Note: the PDK is modified. The flow below ran on ASAP7 with modified .lib files, in which the cells' delays, pin capacitances and power were randomly rescaled. The results are therefore not those of the original ASAP7. The other PDK files (.lef, .gds, wire RC) are unchanged.

**config.mk**
```make
export PLATFORM = asap7
export DESIGN_NAME = if_id_pipe_reg
export DESIGN_NICKNAME = d
export VERILOG_FILES = /design/src/rtl/if_id_pipe_reg.sv
export SDC_FILE = /design/constraint.sdc
export NUM_CORES = 1
export LEC_CHECK = 0
export BUFFER_PORTS_ARGS = -buffer_cell BUFx4_ASAP7_75t_R
export CORE_MARGIN = 2
export CORE_UTILIZATION = 50
export CORNER = WC
export DETAILED_ROUTE_END_ITERATION = 16
export PLACE_DENSITY = 0.71
export SETUP_SLACK_MARGIN = 30.0
export SLEW_MARGIN = 5
export SYNTH_ARGS = -nofsm -noshare
export SYNTH_HDL_FRONTEND = slang
export SYNTH_SLANG_ARGS = --single-unit
export TNS_END_PERCENT = 10
export WC_NLDM_LIB_FILES = /design/modified/asap7sc7p5t_AO_RVT_SS_nldm_211120.lib /design/modified/asap7sc7p5t_INVBUF_RVT_SS_nldm_220122.lib /design/modified/asap7sc7p5t_OA_RVT_SS_nldm_211120.lib /design/modified/asap7sc7p5t_SIMPLE_RVT_SS_nldm_211120.lib /design/modified/asap7sc7p5t_SEQ_RVT_SS_nldm_220123.lib
```
**constraint.sdc**
```tcl
# times in ps, capacitances in fF
create_clock -name clk -period 1650 [get_ports clk]
set_clock_uncertainty 5 [all_clocks]
set_input_delay 0 -clock clk [delete_from_list [all_inputs] [get_ports clk]]
set_output_delay 0 -clock clk [all_outputs]
set_load 5 [all_outputs]
```
**src/rtl/if_id_pipe_reg.sv**
```systemverilog
// IF->ID pipeline register: one output stage plus one skid entry, so fetch sees a
// registered ready. Supports flush and a saturating count of decode stall cycles.
module if_id_pipe_reg #(
  parameter int FMT_W = 2,
  parameter int OPC_W = 4,
  parameter int REG_W = 3,
  parameter int IMM_W = 3,
  parameter int JMP_W = 16,
  parameter int CNT_W = 16
) (
  input  logic             clk,
  input  logic             rst_n,
  input  logic             valid_i,
  output logic             ready_o,
  input  logic [FMT_W-1:0] format_i,
  input  logic [OPC_W-1:0] opcode_i,
  input  logic [REG_W-1:0] reg1_i,
  input  logic [REG_W-1:0] reg2_i,
  input  logic [REG_W-1:0] regD_i,
  input  logic [IMM_W-1:0] imm_i,
  input  logic             immFlag_i,
  input  logic [JMP_W-1:0] jmpLoc_i,
  output logic             valid_o,
  input  logic             ready_i,
  output logic [FMT_W-1:0] format_o,
  output logic [OPC_W-1:0] opcode_o,
  output logic [REG_W-1:0] reg1_o,
  output logic [REG_W-1:0] reg2_o,
  output logic [REG_W-1:0] regD_o,
  output logic [IMM_W-1:0] imm_o,
  output logic             immFlag_o,
  output logic [JMP_W-1:0] jmpLoc_o,
  input  logic             flush_i,
  output logic [CNT_W-1:0] stall_cnt_o
);

  // Handshake: a transfer happens on a rising edge where valid and ready are both 1.
  // ready_o is a pure function of registered state (skid empty), never of ready_i.
  logic             skid_valid;
  logic [FMT_W-1:0] skid_format;
  logic [OPC_W-1:0] skid_opcode;
  logic [REG_W-1:0] skid_reg1;
  logic [REG_W-1:0] skid_reg2;
  logic [REG_W-1:0] skid_regd;
  logic [IMM_W-1:0] skid_imm;
  logic             skid_imm_flag;
  logic [JMP_W-1:0] skid_jmp_loc;

  logic acc_in;
  logic acc_out;
  logic out_free;
  logic take_skid;
  logic take_in;
  logic park_in;

  assign ready_o = !skid_valid;
  assign acc_in  = valid_i && ready_o;
  assign acc_out = valid_o && ready_i;

  always_comb begin
    out_free  = !valid_o || acc_out;
    take_skid = !flush_i && out_free && skid_valid;
    take_in   = !flush_i && out_free && !skid_valid && acc_in;
    park_in   = !flush_i && !out_free && acc_in;
  end

  always_ff @(posedge clk or negedge rst_n) begin
    if (!rst_n) begin
      valid_o    <= 1'b0;
      skid_valid <= 1'b0;
    end else if (flush_i) begin
      valid_o    <= 1'b0;
      skid_valid <= 1'b0;
    end else if (out_free) begin
      valid_o    <= skid_valid || acc_in;
      skid_valid <= 1'b0;
    end else if (acc_in) begin
      skid_valid <= 1'b1;
    end
  end

  // Output payload only moves when a new instruction lands; otherwise it holds.
  always_ff @(posedge clk or negedge rst_n) begin
    if (!rst_n) begin
      format_o  <= '0;
      opcode_o  <= '0;
      reg1_o    <= '0;
      reg2_o    <= '0;
      regD_o    <= '0;
      imm_o     <= '0;
      immFlag_o <= 1'b0;
      jmpLoc_o  <= '0;
    end else if (take_skid) begin
      format_o  <= skid_format;
      opcode_o  <= skid_opcode;
      reg1_o    <= skid_reg1;
      reg2_o    <= skid_reg2;
      regD_o    <= skid_regd;
      imm_o     <= skid_imm;
      immFlag_o <= skid_imm_flag;
      jmpLoc_o  <= skid_jmp_loc;
    end else if (take_in) begin
      format_o  <= format_i;
      opcode_o  <= opcode_i;
      reg1_o    <= reg1_i;
      reg2_o    <= reg2_i;
      regD_o    <= regD_i;
      imm_o     <= imm_i;
      immFlag_o <= immFlag_i;
      jmpLoc_o  <= jmpLoc_i;
    end
  end

  always_ff @(posedge clk or negedge rst_n) begin
    if (!rst_n) begin
      skid_format   <= '0;
      skid_opcode   <= '0;
      skid_reg1     <= '0;
      skid_reg2     <= '0;
      skid_regd     <= '0;
      skid_imm      <= '0;
      skid_imm_flag <= 1'b0;
      skid_jmp_loc  <= '0;
    end else if (park_in) begin
      skid_format   <= format_i;
      skid_opcode   <= opcode_i;
      skid_reg1     <= reg1_i;
      skid_reg2     <= reg2_i;
      skid_regd     <= regD_i;
      skid_imm      <= imm_i;
      skid_imm_flag <= immFlag_i;
      skid_jmp_loc  <= jmpLoc_i;
    end
  end

  // Flush does not clear the counter; only reset does.
  always_ff @(posedge clk or negedge rst_n) begin
    if (!rst_n) begin
      stall_cnt_o <= '0;
    end else if (valid_o && !ready_i && !flush_i && (stall_cnt_o != '1)) begin
      stall_cnt_o <= stall_cnt_o + 1'b1;
    end
  end

endmodule
```
**asap7_excerpts/config.mk**
```make
# Excerpt of asap7/config.mk
# The design's config.mk overrides what is set with ?=.
export DONT_USE_CELLS          = *x1p*_ASAP7* *xp*_ASAP7*
export DONT_USE_CELLS          += SDF* ICG*
export MIN_ROUTING_LAYER       ?= M2
export MIN_CLK_ROUTING_LAYER   ?= M4
export MAX_ROUTING_LAYER       ?= M7
```
**asap7_excerpts/tech.lef**
```lef
# Excerpt of asap7/lef/asap7_tech_1x_201209.lef
LAYER M2
  TYPE ROUTING ;
  DIRECTION HORIZONTAL ;
  WIDTH 0.018 ;
  PITCH 0.045 0.036 ;
END M2
LAYER M3
  TYPE ROUTING ;
  DIRECTION VERTICAL ;
  PITCH 0.036 ;
  WIDTH 0.018 ;
END M3
LAYER M4
  TYPE ROUTING ;
  DIRECTION HORIZONTAL ;
  PITCH 0.048 ;
  WIDTH 0.024 ;
END M4
LAYER M5
  TYPE ROUTING ;
  DIRECTION VERTICAL ;
  PITCH 0.048 ;
  WIDTH 0.024 ;
END M5
LAYER M6
  TYPE ROUTING ;
  DIRECTION HORIZONTAL ;
  PITCH 0.064 ;
  WIDTH 0.032 ;
END M6
LAYER M7
  TYPE ROUTING ;
  DIRECTION VERTICAL ;
  PITCH 0.064 ;
  WIDTH 0.032 ;
  TYPE ROUTING ;
  DIRECTION VERTICAL ;
END M7
# Excerpt of asap7/lef/asap7sc7p5t_28_R_1x_220121a.lef
SITE asap7sc7p5t
  CLASS CORE ;
  SIZE 0.054 BY 0.270 ;
END asap7sc7p5t
```
**asap7_excerpts/setRC.tcl**
```tcl
# Excerpt of asap7/setRC.tcl
# Resistance in kohm and capacitance in fF, per um of wire. Final timing uses extracted values instead.
set_layer_rc -layer M2 -resistance 4.62311E-02 -capacitance 1.84542E-01
set_layer_rc -layer M3 -resistance 3.63251E-02 -capacitance 1.53955E-01
set_layer_rc -layer M4 -resistance 2.03083E-02 -capacitance 1.89434E-01
set_layer_rc -layer M5 -resistance 1.93005E-02 -capacitance 1.71593E-01
set_layer_rc -layer M6 -resistance 1.18619E-02 -capacitance 1.76146E-01
set_layer_rc -layer M7 -resistance 1.25311E-02 -capacitance 1.47030E-01
set_wire_rc -signal -resistance 3.23151E-02 -capacitance 1.73323E-01
set_wire_rc -clock -resistance 5.13971E-02 -capacitance 1.44549E-01
```
**asap7_excerpts/modified/cells.lib**
```liberty
/* Modified .lib (not the original ASAP7 values) */
/* Excerpt of the modified library that the flow read. It holds, for a selection of cell families,
   the type with the most total area after synthesis (run 1). It also covers part of the worst setup
   path after synthesis (run 1). Some of that path's arcs have their delay table, with only the
   index points near the path's slews and loads. Where several tables fit an arc's edges, the
   slowest sets its delay; tables that set no delay on this path are left out. Further tables are
   examples, with their first few index points only. Units and nominal conditions, the same in each
   file, are given once. Other cells, attributes and tables are omitted. */
/* /design/modified/asap7sc7p5t_AO_RVT_SS_nldm_211120.lib (modified) */
library (asap7sc7p5t_AO_RVT_SS_nldm_211120) {
  delay_model : table_lookup;
  capacitive_load_unit (1,ff);
  leakage_power_unit : "1pW";
  time_unit : "1ps";
  voltage_unit : "1V";
  input_threshold_pct_fall : 50;
  input_threshold_pct_rise : 50;
  nom_voltage : 0.63;
  output_threshold_pct_fall : 50;
  output_threshold_pct_rise : 50;
  slew_lower_threshold_pct_fall : 10;
  slew_lower_threshold_pct_rise : 10;
  slew_upper_threshold_pct_fall : 90;
  slew_upper_threshold_pct_rise : 90;
  lu_table_template (delay_template_7x7_x1) {
    variable_1 : input_net_transition;
    variable_2 : total_output_net_capacitance;
  }
  power_lut_template (power_template_7x7_x1) {
    variable_1 : input_transition_time;
    variable_2 : total_output_net_capacitance;
  }
  cell (AO221x1_ASAP7_75t_R) {
    area : 0.1458;
    leakage_power () {
      value : 1350.81;
    }
    pin (Y) {
      direction : output;
      function : "(A1 * A2) + (B1 * B2) + (C)";
      timing () {
        related_pin : "B1";
        timing_sense : positive_unate;
        timing_type : combinational;
        when : "(A1 * !A2 * B2 * !C)";
        cell_fall (delay_template_7x7_x1) {
          index_1 ("10, 20, 40");
          index_2 ("0.72, 1.44, 2.88");
          values ( \
            "62.8842, 71.0113, 84.3587", \
            "66.2225, 74.3663, 87.7184", \
            "74.2182, 82.3583, 95.8429" \
          );
        }
      }
      internal_power () {
        related_pin : "C";
        when : "(!A1 * !A2 * !B1 * !B2)";
        rise_power (power_template_7x7_x1) {
          index_1 ("5, 10, 20");
          index_2 ("0.72, 1.44");
          values ( \
            "0.0820023, 0.0848317", \
            "0.0807001, 0.0835998", \
            "0.0776891, 0.0801247" \
          );
        }
      }
    }
    pin (A1) {
      direction : input;
      capacitance : 0.463384;
      rise_capacitance : 0.460378;
      fall_capacitance : 0.463384;
    }
    pin (A2) {
      direction : input;
      capacitance : 0.428948;
      rise_capacitance : 0.427985;
      fall_capacitance : 0.428948;
    }
    pin (B1) {
      direction : input;
      capacitance : 0.512675;
      rise_capacitance : 0.512558;
      fall_capacitance : 0.512675;
    }
    pin (B2) {
      direction : input;
      capacitance : 0.478125;
      rise_capacitance : 0.478125;
      fall_capacitance : 0.473788;
    }
    pin (C) {
      direction : input;
      capacitance : 0.474769;
      rise_capacitance : 0.470327;
      fall_capacitance : 0.474769;
    }
  }
  cell (AOI21x1_ASAP7_75t_R) {
    area : 0.11664;
    pin (Y) {
      direction : output;
      function : "(!A1 * !B) + (!A2 * !B)";
      timing () {
        related_pin : "B";
        timing_sense : negative_unate;
        timing_type : combinational;
        when : "(A1 * !A2)";
        cell_fall (delay_template_7x7_x1) {
          index_1 ("40, 80, 160");
          index_2 ("1.44, 2.88, 5.76");
          values ( \
            "34.5209, 44.642, 60.903", \
            "47.3208, 61.3688, 82.3392", \
            "65.0321, 84.3017, 113.767" \
          );
        }
      }
    }
    pin (A1) {
      direction : input;
      capacitance : 1.09122;
      rise_capacitance : 1.08206;
      fall_capacitance : 1.09122;
    }
    pin (A2) {
      direction : input;
      capacitance : 0.938473;
      rise_capacitance : 0.938473;
      fall_capacitance : 0.936089;
    }
    pin (B) {
      direction : input;
      capacitance : 1.13033;
      rise_capacitance : 1.13033;
      fall_capacitance : 1.12809;
    }
  }
}
/* /design/modified/asap7sc7p5t_INVBUF_RVT_SS_nldm_220122.lib (modified) */
library (asap7sc7p5t_INVBUF_RVT_SS_nldm_211120) {
  lu_table_template (delay_template_7x7_x1) {
    variable_1 : input_net_transition;
    variable_2 : total_output_net_capacitance;
  }
  cell (BUFx2_ASAP7_75t_R) {
    area : 0.0729;
    leakage_power () {
      value : 1037.25;
    }
    pin (Y) {
      direction : output;
      function : "A";
    }
    pin (A) {
      direction : input;
      capacitance : 0.58754;
      rise_capacitance : 0.58754;
      fall_capacitance : 0.587395;
    }
  }
  cell (BUFx3_ASAP7_75t_R) {
    area : 0.08748;
    pin (Y) {
      direction : output;
      function : "A";
      timing () {
        related_pin : "A";
        timing_sense : positive_unate;
        timing_type : combinational;
        cell_rise (delay_template_7x7_x1) {
          index_1 ("20, 40, 80");
          index_2 ("2.88, 5.76");
          values ( \
            "42.3016, 51.4735", \
            "51.5471, 60.6777", \
            "65.052, 74.4239" \
          );
        }
        cell_fall (delay_template_7x7_x1) {
          index_1 ("40, 80, 160, 320");
          index_2 ("2.88, 5.76");
          values ( \
            "55.3525, 63.1278", \
            "70.3092, 78.425", \
            "89.7664, 98.661", \
            "114.929, 124.683" \
          );
        }
      }
    }
    pin (A) {
      direction : input;
      capacitance : 0.68174;
      rise_capacitance : 0.681681;
      fall_capacitance : 0.68174;
    }
  }
  cell (INVx1_ASAP7_75t_R) {
    area : 0.04374;
    leakage_power () {
      value : 601.084;
    }
    pin (Y) {
      direction : output;
      function : "!A";
      timing () {
        related_pin : "A";
        timing_sense : negative_unate;
        timing_type : combinational;
        cell_rise (delay_template_7x7_x1) {
          index_1 ("5, 10, 20");
          index_2 ("0.72, 1.44, 2.88");
          values ( \
            "9.53859, 14.0384, 22.9236", \
            "11.2373, 15.7681, 24.6635", \
            "14.6016, 19.2276, 28.143" \
          );
        }
      }
    }
    pin (A) {
      direction : input;
      capacitance : 0.607704;
      rise_capacitance : 0.607704;
      fall_capacitance : 0.607018;
    }
  }
}
/* /design/modified/asap7sc7p5t_OA_RVT_SS_nldm_211120.lib (modified) */
library (asap7sc7p5t_OA_RVT_SS_nldm_211120) {
  lu_table_template (delay_template_7x7_x1) {
    variable_1 : input_net_transition;
    variable_2 : total_output_net_capacitance;
  }
  power_lut_template (power_template_7x7_x1) {
    variable_1 : input_transition_time;
    variable_2 : total_output_net_capacitance;
  }
  cell (OAI21x1_ASAP7_75t_R) {
    area : 0.11664;
    leakage_power () {
      value : 1451;
    }
    pin (Y) {
      direction : output;
      function : "(!A1 * !A2) + (!B)";
      timing () {
        related_pin : "B";
        timing_sense : negative_unate;
        timing_type : combinational;
        when : "(!A1 * A2)";
        cell_rise (delay_template_7x7_x1) {
          index_1 ("20, 40");
          index_2 ("0.72, 1.44, 2.88");
          values ( \
            "12.9957, 15.9375, 20.6997", \
            "17.1548, 21.2634, 27.6235" \
          );
        }
      }
      internal_power () {
        related_pin : "B";
        when : "(!A1 * A2)";
        rise_power (power_template_7x7_x1) {
          index_1 ("5, 10");
          index_2 ("0.72, 1.44");
          values ( \
            "0.262916, 0.266206", \
            "0.258243, 0.261525" \
          );
        }
      }
    }
    pin (A1) {
      direction : input;
      capacitance : 1.06937;
      rise_capacitance : 1.06937;
      fall_capacitance : 1.05922;
    }
    pin (A2) {
      direction : input;
      capacitance : 0.909342;
      rise_capacitance : 0.909342;
      fall_capacitance : 0.907399;
    }
    pin (B) {
      direction : input;
      capacitance : 1.21426;
      rise_capacitance : 1.21331;
      fall_capacitance : 1.21426;
    }
  }
}
/* /design/modified/asap7sc7p5t_SIMPLE_RVT_SS_nldm_211120.lib (modified) */
library (asap7sc7p5t_SIMPLE_RVT_SS_nldm_211120) {
  lu_table_template (delay_template_7x7_x1) {
    variable_1 : input_net_transition;
    variable_2 : total_output_net_capacitance;
  }
  cell (AND3x2_ASAP7_75t_R) {
    area : 0.10206;
    leakage_power () {
      value : 1683.85;
    }
    pin (Y) {
      direction : output;
      function : "(A * B * C)";
      timing () {
        related_pin : "A";
        timing_sense : positive_unate;
        timing_type : combinational;
        cell_rise (delay_template_7x7_x1) {
          index_1 ("5, 10, 20");
          index_2 ("1.44, 2.88, 5.76");
          values ( \
            "71.2181, 83.1932, 103.245", \
            "73.5953, 85.5851, 105.838", \
            "78.4508, 90.4347, 110.463" \
          );
        }
      }
    }
    pin (A) {
      direction : input;
      capacitance : 0.64124;
      rise_capacitance : 0.641038;
      fall_capacitance : 0.64124;
    }
    pin (B) {
      direction : input;
      capacitance : 0.596094;
      rise_capacitance : 0.596094;
      fall_capacitance : 0.584957;
    }
    pin (C) {
      direction : input;
      capacitance : 0.6344;
      rise_capacitance : 0.6344;
      fall_capacitance : 0.622013;
    }
  }
  cell (NAND2x1_ASAP7_75t_R) {
    area : 0.08748;
    leakage_power () {
      value : 703.731;
    }
    pin (Y) {
      direction : output;
      function : "(!A) + (!B)";
      timing () {
        related_pin : "A";
        timing_sense : negative_unate;
        timing_type : combinational;
        cell_rise (delay_template_7x7_x1) {
          index_1 ("5, 10, 20");
          index_2 ("0.72, 1.44, 2.88");
          values ( \
            "21.8895, 28.8303, 42.4196", \
            "24.2939, 31.2943, 44.94", \
            "29.4672, 36.4252, 50.0713" \
          );
        }
      }
    }
    pin (A) {
      direction : input;
      capacitance : 1.05438;
      rise_capacitance : 1.05438;
      fall_capacitance : 1.01736;
    }
    pin (B) {
      direction : input;
      capacitance : 1.05387;
      rise_capacitance : 1.05376;
      fall_capacitance : 1.05387;
    }
  }
  cell (NOR2x1_ASAP7_75t_R) {
    area : 0.08748;
    leakage_power () {
      value : 757.417;
    }
    pin (Y) {
      direction : output;
      function : "(!A * !B)";
      timing () {
        related_pin : "A";
        timing_sense : negative_unate;
        timing_type : combinational;
        cell_rise (delay_template_7x7_x1) {
          index_1 ("5, 10, 20");
          index_2 ("0.72, 1.44");
          values ( \
            "20.4987, 27.3344", \
            "22.8979, 29.7843", \
            "27.0512, 33.989" \
          );
        }
      }
    }
    pin (A) {
      direction : input;
      capacitance : 1.13765;
      rise_capacitance : 1.10484;
      fall_capacitance : 1.13765;
    }
    pin (B) {
      direction : input;
      capacitance : 1.15634;
      rise_capacitance : 1.15634;
      fall_capacitance : 1.15426;
    }
  }
  cell (OR2x2_ASAP7_75t_R) {
    area : 0.08748;
    pin (Y) {
      direction : output;
      function : "(A) + (B)";
      timing () {
        related_pin : "A";
        timing_sense : positive_unate;
        timing_type : combinational;
        cell_rise (delay_template_7x7_x1) {
          index_1 ("80, 160, 320");
          index_2 ("1.44, 2.88, 5.76");
          values ( \
            "64.6765, 71.6643, 84.2317", \
            "85.0982, 92.5578, 105.193", \
            "113.516, 121.9, 135.258" \
          );
        }
      }
    }
    pin (A) {
      direction : input;
      capacitance : 0.529798;
      rise_capacitance : 0.5204;
      fall_capacitance : 0.529798;
    }
    pin (B) {
      direction : input;
      capacitance : 0.54524;
      rise_capacitance : 0.54524;
      fall_capacitance : 0.544113;
    }
  }
  cell (OR4x2_ASAP7_75t_R) {
    area : 0.11664;
    leakage_power () {
      value : 1229.61;
    }
    pin (Y) {
      direction : output;
      function : "(A) + (B) + (C) + (D)";
    }
    pin (A) {
      direction : input;
      capacitance : 0.618694;
      rise_capacitance : 0.618694;
      fall_capacitance : 0.615484;
    }
    pin (B) {
      direction : input;
      capacitance : 0.5687;
      rise_capacitance : 0.562244;
      fall_capacitance : 0.5687;
    }
    pin (C) {
      direction : input;
      capacitance : 0.566044;
      rise_capacitance : 0.558431;
      fall_capacitance : 0.566044;
    }
    pin (D) {
      direction : input;
      capacitance : 0.586079;
      rise_capacitance : 0.575613;
      fall_capacitance : 0.586079;
    }
  }
  cell (TIEHIx1_ASAP7_75t_R) {
    area : 0.04374;
    leakage_power () {
      value : 0.970527;
    }
    pin (H) {
      direction : output;
      function : "1";
    }
  }
  cell (XNOR2x1_ASAP7_75t_R) {
    area : 0.17496;
    leakage_power () {
      value : 2991.27;
    }
    pin (Y) {
      direction : output;
      function : "(A * B) + (!A * !B)";
      timing () {
        related_pin : "A";
        timing_sense : positive_unate;
        timing_type : combinational;
        when : "B";
        cell_rise (delay_template_7x7_x1) {
          index_1 ("5, 10");
          index_2 ("0.72, 1.44");
          values ( \
            "37.8386, 42.3979", \
            "39.7621, 44.2155" \
          );
        }
      }
    }
    pin (A) {
      direction : input;
      capacitance : 1.3931;
      rise_capacitance : 1.38115;
      fall_capacitance : 1.3931;
    }
    pin (B) {
      direction : input;
      capacitance : 1.40192;
      rise_capacitance : 1.39616;
      fall_capacitance : 1.40192;
    }
  }
}
/* /design/modified/asap7sc7p5t_SEQ_RVT_SS_nldm_220123.lib (modified) */
library (asap7sc7p5t_SEQ_RVT_SS_nldm_220123) {
  lu_table_template (delay_template_7x7) {
    variable_1 : input_net_transition;
    variable_2 : total_output_net_capacitance;
  }
  power_lut_template (passive_power_template_7x1) {
    variable_1 : input_transition_time;
  }
  cell (DFFASRHQNx1_ASAP7_75t_R) {
    area : 0.37908;
    leakage_power () {
      value : 2883.16;
    }
    pin (QN) {
      direction : output;
      function : "IQN";
      timing () {
        related_pin : "CLK";
        timing_sense : non_unate;
        timing_type : rising_edge;
        cell_rise (delay_template_7x7) {
          index_1 ("5, 10");
          index_2 ("5.76, 11.52");
          values ( \
            "161.108, 213.478", \
            "163.608, 215.982" \
          );
        }
      }
    }
    pin (CLK) {
      direction : input;
      capacitance : 0.577196;
      rise_capacitance : 0.577196;
      fall_capacitance : 0.576417;
      internal_power () {
        when : "(!D * !RESETN * !SETN * !QN)";
        rise_power (passive_power_template_7x1) {
          index_1 ("5, 10, 20");
          values ( \
            "0.188919, 0.187519, 0.185303" \
          );
        }
      }
    }
    pin (D) {
      direction : input;
      capacitance : 0.701989;
      rise_capacitance : 0.701989;
      fall_capacitance : 0.693852;
    }
    pin (RESETN) {
      direction : input;
      capacitance : 0.936353;
      rise_capacitance : 0.936353;
      fall_capacitance : 0.932418;
    }
    pin (SETN) {
      direction : input;
      capacitance : 1.36513;
      rise_capacitance : 1.36513;
      fall_capacitance : 1.36445;
    }
    ff (IQN,IQNN) {
      clear : "!SETN";
      clocked_on : "CLK";
      next_state : "!D";
      preset : "!RESETN";
    }
  }
}
```
# results with the modified .lib
Cells and area after synthesis (run 1), for the excerpt's cell types
Instances and area
  DFFASRHQNx1: number 88, total area 33.359 µm²
  AO221x1: number 36, total area 5.249 µm²
  OAI21x1: number 35, total area 4.082 µm²
  INVx1: number 91, total area 3.980 µm²
  NOR2x1: number 38, total area 3.324 µm²
  BUFx2: number 13, total area 0.948 µm²
  AOI21x1: number 7, total area 0.816 µm²
  OR4x2: number 5, total area 0.583 µm²
  BUFx3: number 6, total area 0.525 µm²
  XNOR2x1: number 3, total area 0.525 µm²
  AND3x2: number 2, total area 0.204 µm²
  NAND2x1: number 2, total area 0.175 µm²
  OR2x2: number 2, total area 0.175 µm²
  TIEHIx1: number 1, total area 0.044 µm²
  types not in the excerpt (15): number 69, total area 7.217 µm²
  all cells: number 398, total area 61.207 µm²

Cell delays on the worst setup path before layout (run 1)
No wires, ideal clock.
Launch
  kind: register -> register
  launch clock arrival: 0.0 ps
Arcs
  DFFASRHQNx1: arc CLK -> QN, edges rise -> rise, input transition 0.0 ps, fanout 6, load 8.80 fF, arc delay 186.3 ps
  OR2x2: arc A -> Y, edges rise -> rise, input transition 191.2 ps, fanout 1, load 0.68 fF, arc delay 86.6 ps
  BUFx3: arc A -> Y, edges rise -> rise, input transition 25.0 ps, fanout 9, load 5.03 fF, arc delay 51.5 ps
  AOI21x1: arc B -> Y, edges rise -> fall, input transition 41.3 ps, fanout 8, load 4.61 fF, arc delay 55.1 ps
  BUFx3: arc A -> Y, edges fall -> fall, input transition 101.8 ps, fanout 10, load 5.13 fF, arc delay 82.1 ps
  AO221x1: arc B1 -> Y, edges fall -> fall, input transition 38.1 ps, fanout 1, load 1.21 fF, arc delay 79.1 ps
  OAI21x1: arc B -> Y, edges fall -> rise, input transition 37.0 ps, fanout 1, load 0.70 fF, arc delay 16.4 ps
End of the path
  data arrival time: 557.0 ps
  required time: 1590.8 ps
  path slack: 1033.8 ps

# results with the modified .lib
==> results.md, run 1 <==
- Outcome: finished clean
- Number of sinks handled by clock tree synthesis: 88
- Fraction of the mapped netlist area in adder cells: 0%
- Global route total overflow: 0
- Type of the tightest min-delay check: input pin to register
- Final routed DRC violation total: 0
- Portion of the post-synthesis area used by sequential elements: 54.5%
- Slowest Stage Delay on Critical Path: 179 ps
- Post-layout utilization of the core: 72.1%
- Max clock buf depth: 2
- Post-synthesis area per instance: roughly 0.15 um^2
- Fraction of final layout cells sized beyond drive strength 1: 36.5%
- Master of the slowest instance on the critical path: DFFASRHQNx1
- Area of the core region: around 120 um^2
- Dpl cells: about 640
- Area of combinational cells with multiple inputs: between 20 and 25 um^2
- Slew HR: 12.2%
- Synthesized-area fraction occupied by xor and xnor cells: roughly 1.6%
- Most numerous cell types in the synthesized netlist: INVx1, DFFASRHQNx1, NOR2x1, AO221x1
- Total buffers and inverters traversed by the critical path: 3
- Starting DRT DRC Count: 184
- CP most frequent cell: BUFx3
- Timing-limited maximum frequency: 1.19 GHz
- Actual transition at the worst max-transition pin: about 280 ps
- Detail Route Antenna Nets: 0
- Antenna cell count: 0
- Clock Tree Root: BUFx4
- Final nets: between 700 and 800
- Die outline height: 15.1 um
- Die span in x: around 15 um
- Total global routing track utilization: under 10%
- Placed cell area: roughly 75 um^2
- Count of maximum capacitance violations: 0
- Wire length of the first global-routing pass: 2.21 mm
- Sequential standard cell area: roughly 33 um^2
- RD Place Congestion: roughly 0.52
- Number of distinct library cells after synthesis: 29
- Average wire length per cell after detail routing: 1.75 um
- Relative area change from synthesis to final layout: 39.4%
- Post-route minimum period: roughly 840 ps
- Most frequent cell after synthesis: INVx1
- Flip-flop cell with the highest count after synthesis: DFFASRHQNx1
- Fin crit share: roughly half
- Worst-case setup slack after placement: roughly 820 ps
- Crit path arrival time: ~930 ps
- Clk Latency, worst-skew pair: 140 ps
- Cell count after synthesis: ~400
- Slew Limit Fails: 0
- Power density of the placed cells: roughly 1900 nW/um^2
- Main combinational cell family by area after synthesis: compound AO/OA/AOI/OAI gates
- Cell class contributing the biggest share of worst-path delay: buffers and inverters
- Post-route insts no fill: 774
- Die ar.: approximately 230 um^2
- Critical path, cell by cell: OR2x2 > AOI21x1 > BUFx3 > BUFx3 > BUFx2 > AO221x1 > OAI21x1
- Synth area leaders: DFFASRHQNx1, AO221x1, OAI21x1, INVx1, NOR2x1
- Flip-flop and latch count after synthesis: just under 90
- Total number of H-tree levels: 3
- Row count: 40
- Critical path launch point type: register
- Pin count of the biggest net entering global routing: 60
- Total half-perimeter wirelength after legalization and detailed placement: approximately 930 um
- Complex-gate fraction of the synthesized area: between 20 and 25%
- Total detailed-routing wirelength: between 1 and 1.5 mm
- Area fraction in and, or, nand and nor cells after synthesis: a little under an eighth
- Total via count after detailed routing: between 4,000 and 5,000
- Number of setup violations in the final report: 0
- Mean number of vias per cell: between 6 and 7
- Area share of the largest cell type after synthesis: a little over half
- RSZ-0062 raised after global routing: no
- Number of clock buffers inserted by TritonCTS: 9
- Peak supply drop: ~1.3 mV
- Worst Path Max Fanout: 36
- Synth async-reset ratio: 100%
- Pre-antenna DRT Iters: 4
- Starting density of the core: 51.7%
- Post-synthesis cell type with the largest combined area: DFFASRHQNx1
- Total I/O pin count: 93
- Clock tree from TritonCTS: done
- Final worst setup slack: roughly 810 ps
- Post-Syn Area: roughly 61 um^2
- Setup crit end kind: register
- Yosys synthesis warning count: 1
- Clk pin slew, worst setup/hold paths: 63 ps
- # fillers: slightly above 600
- Leak pwr: about 0.54 uW
- Count of port buffers added during placement: 92
- Setup tns final: 0 ps
- Final hold viol count: 0
- CP required: approximately 1700 ps
- Classification of the worst setup path: register to register
- Finished layout cell area: around 85 um^2
- Vias in the first global route: 4,580
==> cells by family after synthesis <==
kind of cell	count (synthesis)
compound gates	117
flops	88
simple gates	71
other cells	1
buf+inv	115
xor+xnor	6
==> flip-flops by register name (all words and copies together) (netlist names), 4 cells and up <==
name,flops
jmpLoc_o,16
skid_jmp_loc,16
stall_cnt_o,16
opcode_o,4
skid_opcode,4
==> layer usage <==
metal / vias to the layer above / GRT usage [%] / wire length, um
M1: 1804 / - / -
M2: 2553 / 15.3 / 473
M3: 307 / 15.2 / 692
M4: 56 / 2.24 / 125
M5: 0 / 2.86 / 61
M6: 0 / 0 / 0
M7: - / 0 / 0
==> timing repair <==
item	CTS	global route
setup buffers	0	0
hold buffers	117	1
hold endpoints to repair	132	3
==> area by class of cell <==
| class | instances | area share (%) |
|---|---|---|
| Clock buffer | 12 | 1.33 |
| Clock inverter | 4 | 0.359 |
| Inverter | 91 | 4.66 |
| Multi-Input combinational cell | 194 | 25.4 |
| Sequential cell | 88 | 39.1 |
| Tap cell | 80 | 2.73 |
| Tie cell | 88 | 4.51 |
| Timing Repair Buffer | 217 | 21.9 |
==> worst reg2reg max path, stage delays in order, from the launching register on <==
cell and delay [ps]:
DFFASRHQNx1 179, OR2x2 165, AOI21x1 79, BUFx3 80, BUFx3 66, BUFx2 96, AO221x1 107, OAI21x1 19
==> path summary, 6_finish.rpt <==
check / end / slack (ps) / start / depth (start not counted)
max: reg2_o[0]$_DFFE_PN0P_ / 811 / skid_valid$_DFFE_PN0P_ / 7
min: jmpLoc_o[3]$_DFFE_PN0P_ / 10 / ready_i / 4
max reg2reg: reg2_o[0]$_DFFE_PN0P_ / 811 / skid_valid$_DFFE_PN0P_ / 7
min reg2reg: jmpLoc_o[4]$_DFFE_PN0P_ / 101 / jmpLoc_o[4]$_DFFE_PN0P_ / 1
max in group asynchronous: skid_jmp_loc[3]$_DFFE_PN0P_ / 1507 / rst_n / 6
min in group asynchronous: reg1_o[2]$_DFFE_PN0P_ / 23 / rst_n / 6
==> power breakdown <==
group	total [uW]	internal, uW	switching, uW
combinational	69.2	39.5	29.4
sequential	61.6	51.5	9.87
clock	35.0	15.6	19.4
==> layout by cell type, fill, tap and decap left out <==
master and n:
INVx1 91, BUFx6f 1, AO21x1 35, AO221x2 1
OR4x1 4, OR5x2 1, BUFx8 1, OAI21x1 35
AND3x1 2, AND4x2 1, AOI22x1 1, NOR2x1 38
INVx3 1, BUFx3 5, BUFx4 100, XNOR2x2 3
NAND2x1 2, BUFx2 122, OA21x2 1, OA22x2 2
OR2x2 2, INVx4 2, OR3x1 6, XNOR2x1 3
OR4x2 5, INVx2 1, NOR3x1 5, AND2x2 2
AO221x1 35, AOI21x1 7, AND4x1 1, AND3x2 2
DFFASRHQNx1 88, TIEHIx1 88
==> metrics by stage <==
step                hold WS [ps]  power (uW)
floorplan                  -43.1        97.0
global placement            35.5         119
detailed placement          36.3         119
CTS                         4.15         166
global route                8.76         171
finish                      9.74         166
Note: power is estimated with default switching activity, not from simulation.
==> inputs of run 2 (changes only) <==
==> constraint.sdc (replaced) <==
# times in ps, capacitances in fF
create_clock -name clk -period 880 [get_ports clk]
set_clock_uncertainty 5 [all_clocks]
set_input_delay 0 -clock clk [delete_from_list [all_inputs] [get_ports clk]]
set_output_delay 0 -clock clk [all_outputs]
set_load 5 [all_outputs]
# results with the modified .lib
==> results.md, run 2 (synthesis results as in run 1) <==
- Outcome: finished clean
- Peak supply drop: 2.50 mV (+92%)
- Slew HR: 12.7% (+0.47 points)
- Setup crit end kind: register
- Antenna cell count: 0 (unchanged)
- Sum of M4 wire segment lengths after detailed routing: 123 um (-1.6%)
- Timing-limited maximum frequency: 1.41 GHz (+18%)
- Detailed-routing wirelength on M2: 465 um (-1.7%)
- Post-route insts no fill: 773 (-0.13%)
- Number of clock buffers inserted by TritonCTS: 9 (unchanged)
- Worst r2r path cells: 6 (-1)
- Detail Route Antenna Nets: 0 (unchanged)
- Clk pin slew, worst setup/hold paths: 61 ps (-2 ps)
- Fin crit share: 80.8% (+30 points)
- Critical path launch point type: register
- Mean number of vias per cell: 6.11 (+0.21%)
- Total I/O pin count: 93 (unchanged)
- RSZ-0062 raised after global routing: no
- Final nets: 728 (-0.14%)
- Final routed DRC violation total: 0 (unchanged)
- Leak pwr: 0.541 uW (-0.54%)
- Fraction of final layout cells sized beyond drive strength 1: 36.4% (-0.092 points)
- Routed wire length on M3: 687 um (-0.72%)
- Total via count after detailed routing: 4,724 (+0.085%)
- Row count: 40 (unchanged)
- Finished layout cell area: 85.2 um^2 (-0.15%)
- CP required: 1017 ps (-723 ps)
- Most common cell after layout, fill and taps aside: BUFx2
- Die span in x: 15.1 um (unchanged)
- Start of the worst register-to-register path: valid_o$_DFFE_PN0P_
- Final hold viol count: 0 (unchanged)
- Power density of the placed cells: 3620 nW/um^2 (+87%)
- Post-route minimum period: 711 ps (-128 ps)
- Die ar.: 227 um^2 (unchanged)
- Die outline height: 15.1 um (unchanged)
- Commonest cells after routing, fill and taps aside: BUFx2, BUFx4, INVx1
- Cell class contributing the biggest share of worst-path delay: simple AND/OR/NAND/NOR gates
- Critical path, cell by cell: NOR3x1 > AND3x1 > BUFx3 > NOR2x1 > AO21x1 > BUFx2
- Endpoint of the worst register-to-register path: skid_reg1[0]$_DFFE_PN0P_
- Master of the slowest instance on the critical path: DFFASRHQNx1
- Pre-antenna DRT Iters: 4 (unchanged)
- Dpl cells: 639 (+0.16%)
- Startpoint of the worst setup timing path: valid_o$_DFFE_PN0P_
- Actual transition at the worst max-transition pin: 279 ps (-1.51 ps)
- Type of the tightest min-delay check: input pin to register
- RD Place Congestion: 0.520 (-0.35%)
- # fillers: 653 (+6.2%)
- Pin count of the biggest net entering global routing: 61 (+1.7%)
- Starting density of the core: 51.7% (unchanged)
- Total detailed-routing wirelength: 1.35 mm (-0.44%)
- Clock tree from TritonCTS: done
- Number of sinks handled by clock tree synthesis: 88 (unchanged)
- Starting DRT DRC Count: 117 (-36%)
- Total global routing track utilization: 7.27% (-0.021 points)
- Max clock buf depth: 2 (unchanged)
- Area of the core region: 118 um^2 (unchanged)
- Crit path arrival time: 849 ps (-81 ps)
- Smallest hold slack: 10.3 ps (+0.588 ps)
- Timing endpoint of the critical path: skid_reg1[0]$_DFFE_PN0P_
- Wire length of the first global-routing pass: 2.20 mm (-0.14%)
- Leading registers by flop count: jmpLoc_o x16, skid_jmp_loc x16, stall_cnt_o x16
- Count of maximum capacitance violations: 0 (unchanged)
- Count of port buffers added during placement: 92 (unchanged)
- Placed cell area: 75.1 um^2 (about the same)
- Classification of the worst setup path: register to register
- Number of setup violations in the final report: 0 (unchanged)
- Vias in the first global route: 4,559 (-0.46%)
- Slowest Stage Delay on Critical Path: 172 ps (-8 ps)
- Global route total overflow: 0 (unchanged)
- Worst Path Max Fanout: 36 (unchanged)
- Setup tns final: 0 ps (unchanged)
- Flop-to-flop setup slack: 169 ps (-642 ps)
- Clk Latency, worst-skew pair: 142 ps (+2 ps)
- Total number of H-tree levels: 3 (unchanged)
- Slew Limit Fails: 0 (unchanged)
- Relative area change from synthesis to final layout: 39.2%
- Total buffers and inverters traversed by the critical path: 2 (-1)
- Average wire length per cell after detail routing: 1.74 um (-0.31%)
- Total half-perimeter wirelength after legalization and detailed placement: 907 um (-2.4%)
- Clock Tree Root: BUFx4
- Cell depth of the worst setup path: 6 (-1)
## run 2: worst min path at each step
stage	startpoint	endpoint	slack [ps]	depth (start not counted)
after global placement	rst_n	reg1_o[2]$_DFFE_PN0P_	36	1
after global routing	flush_i	stall_cnt_o[0]$_DFFE_PN0P_	4	4
after floorplan	rst_n	format_o[0]$_DFFE_PN0P_	-43	0
after detailed placement	rst_n	reg2_o[2]$_DFFE_PN0P_	37	1
after CTS	rst_n	reg2_o[2]$_DFFE_PN0P_	2	5
final	flush_i	stall_cnt_o[0]$_DFFE_PN0P_	10	4
## run 2: report_power, final
part	total (uW)	switching [uW]	internal (uW)	leakage, uW
clock	64.3	36.4	28.0	0.0134
sequential	115	18.4	96.6	0.153
combinational	129	55.1	74.0	0.374
## run 2: layout make-up
type                    instances  area, um^2  area share (%)
multi-input cells             194        21.7            25.4
well taps                      80        2.33            2.74
repair buffers                216        18.6            21.8
flip-flops and latches         88        33.4            39.1
clock buffers                  11        1.06            1.25
clock inverters                 5       0.350           0.411
tie cells                      88        3.85            4.52
inverters                      91        3.98            4.67
## run 2: worst min-delay path: cells and delay by family
kind                   cells  cell delay, ps
buffers and inverters      2              76
AND/OR/NAND/NOR            1              80
AO/OA/AOI/OAI              1              41
## run 2: metal layers
layer	global-route usage (%)	share of wire, %	up-vias
M7	0	0	-
M6	0	0	0
M5	3.14	5.3	0
M4	2.43	9.1	62
M3	15.1	51	286
M2	14.9	35	2573
M1	-	-	1803
## run 2: repair_timing
item / in CTS / in global routing
hold buffers: 117 / 1
setup buffers: 0 / 0
endpoints found under the hold margin: 133 / 5
## run 2: stage by stage
stage                     worst slack [ps]  util (%)  total power, uW
after CTS                              183      71.9              310
after global placement                 211      63.4              222
after floorplan                        264         -              182
after global routing                   145      72.0              319
after detailed placement               200      63.4              223
final                                  169      72.0              309
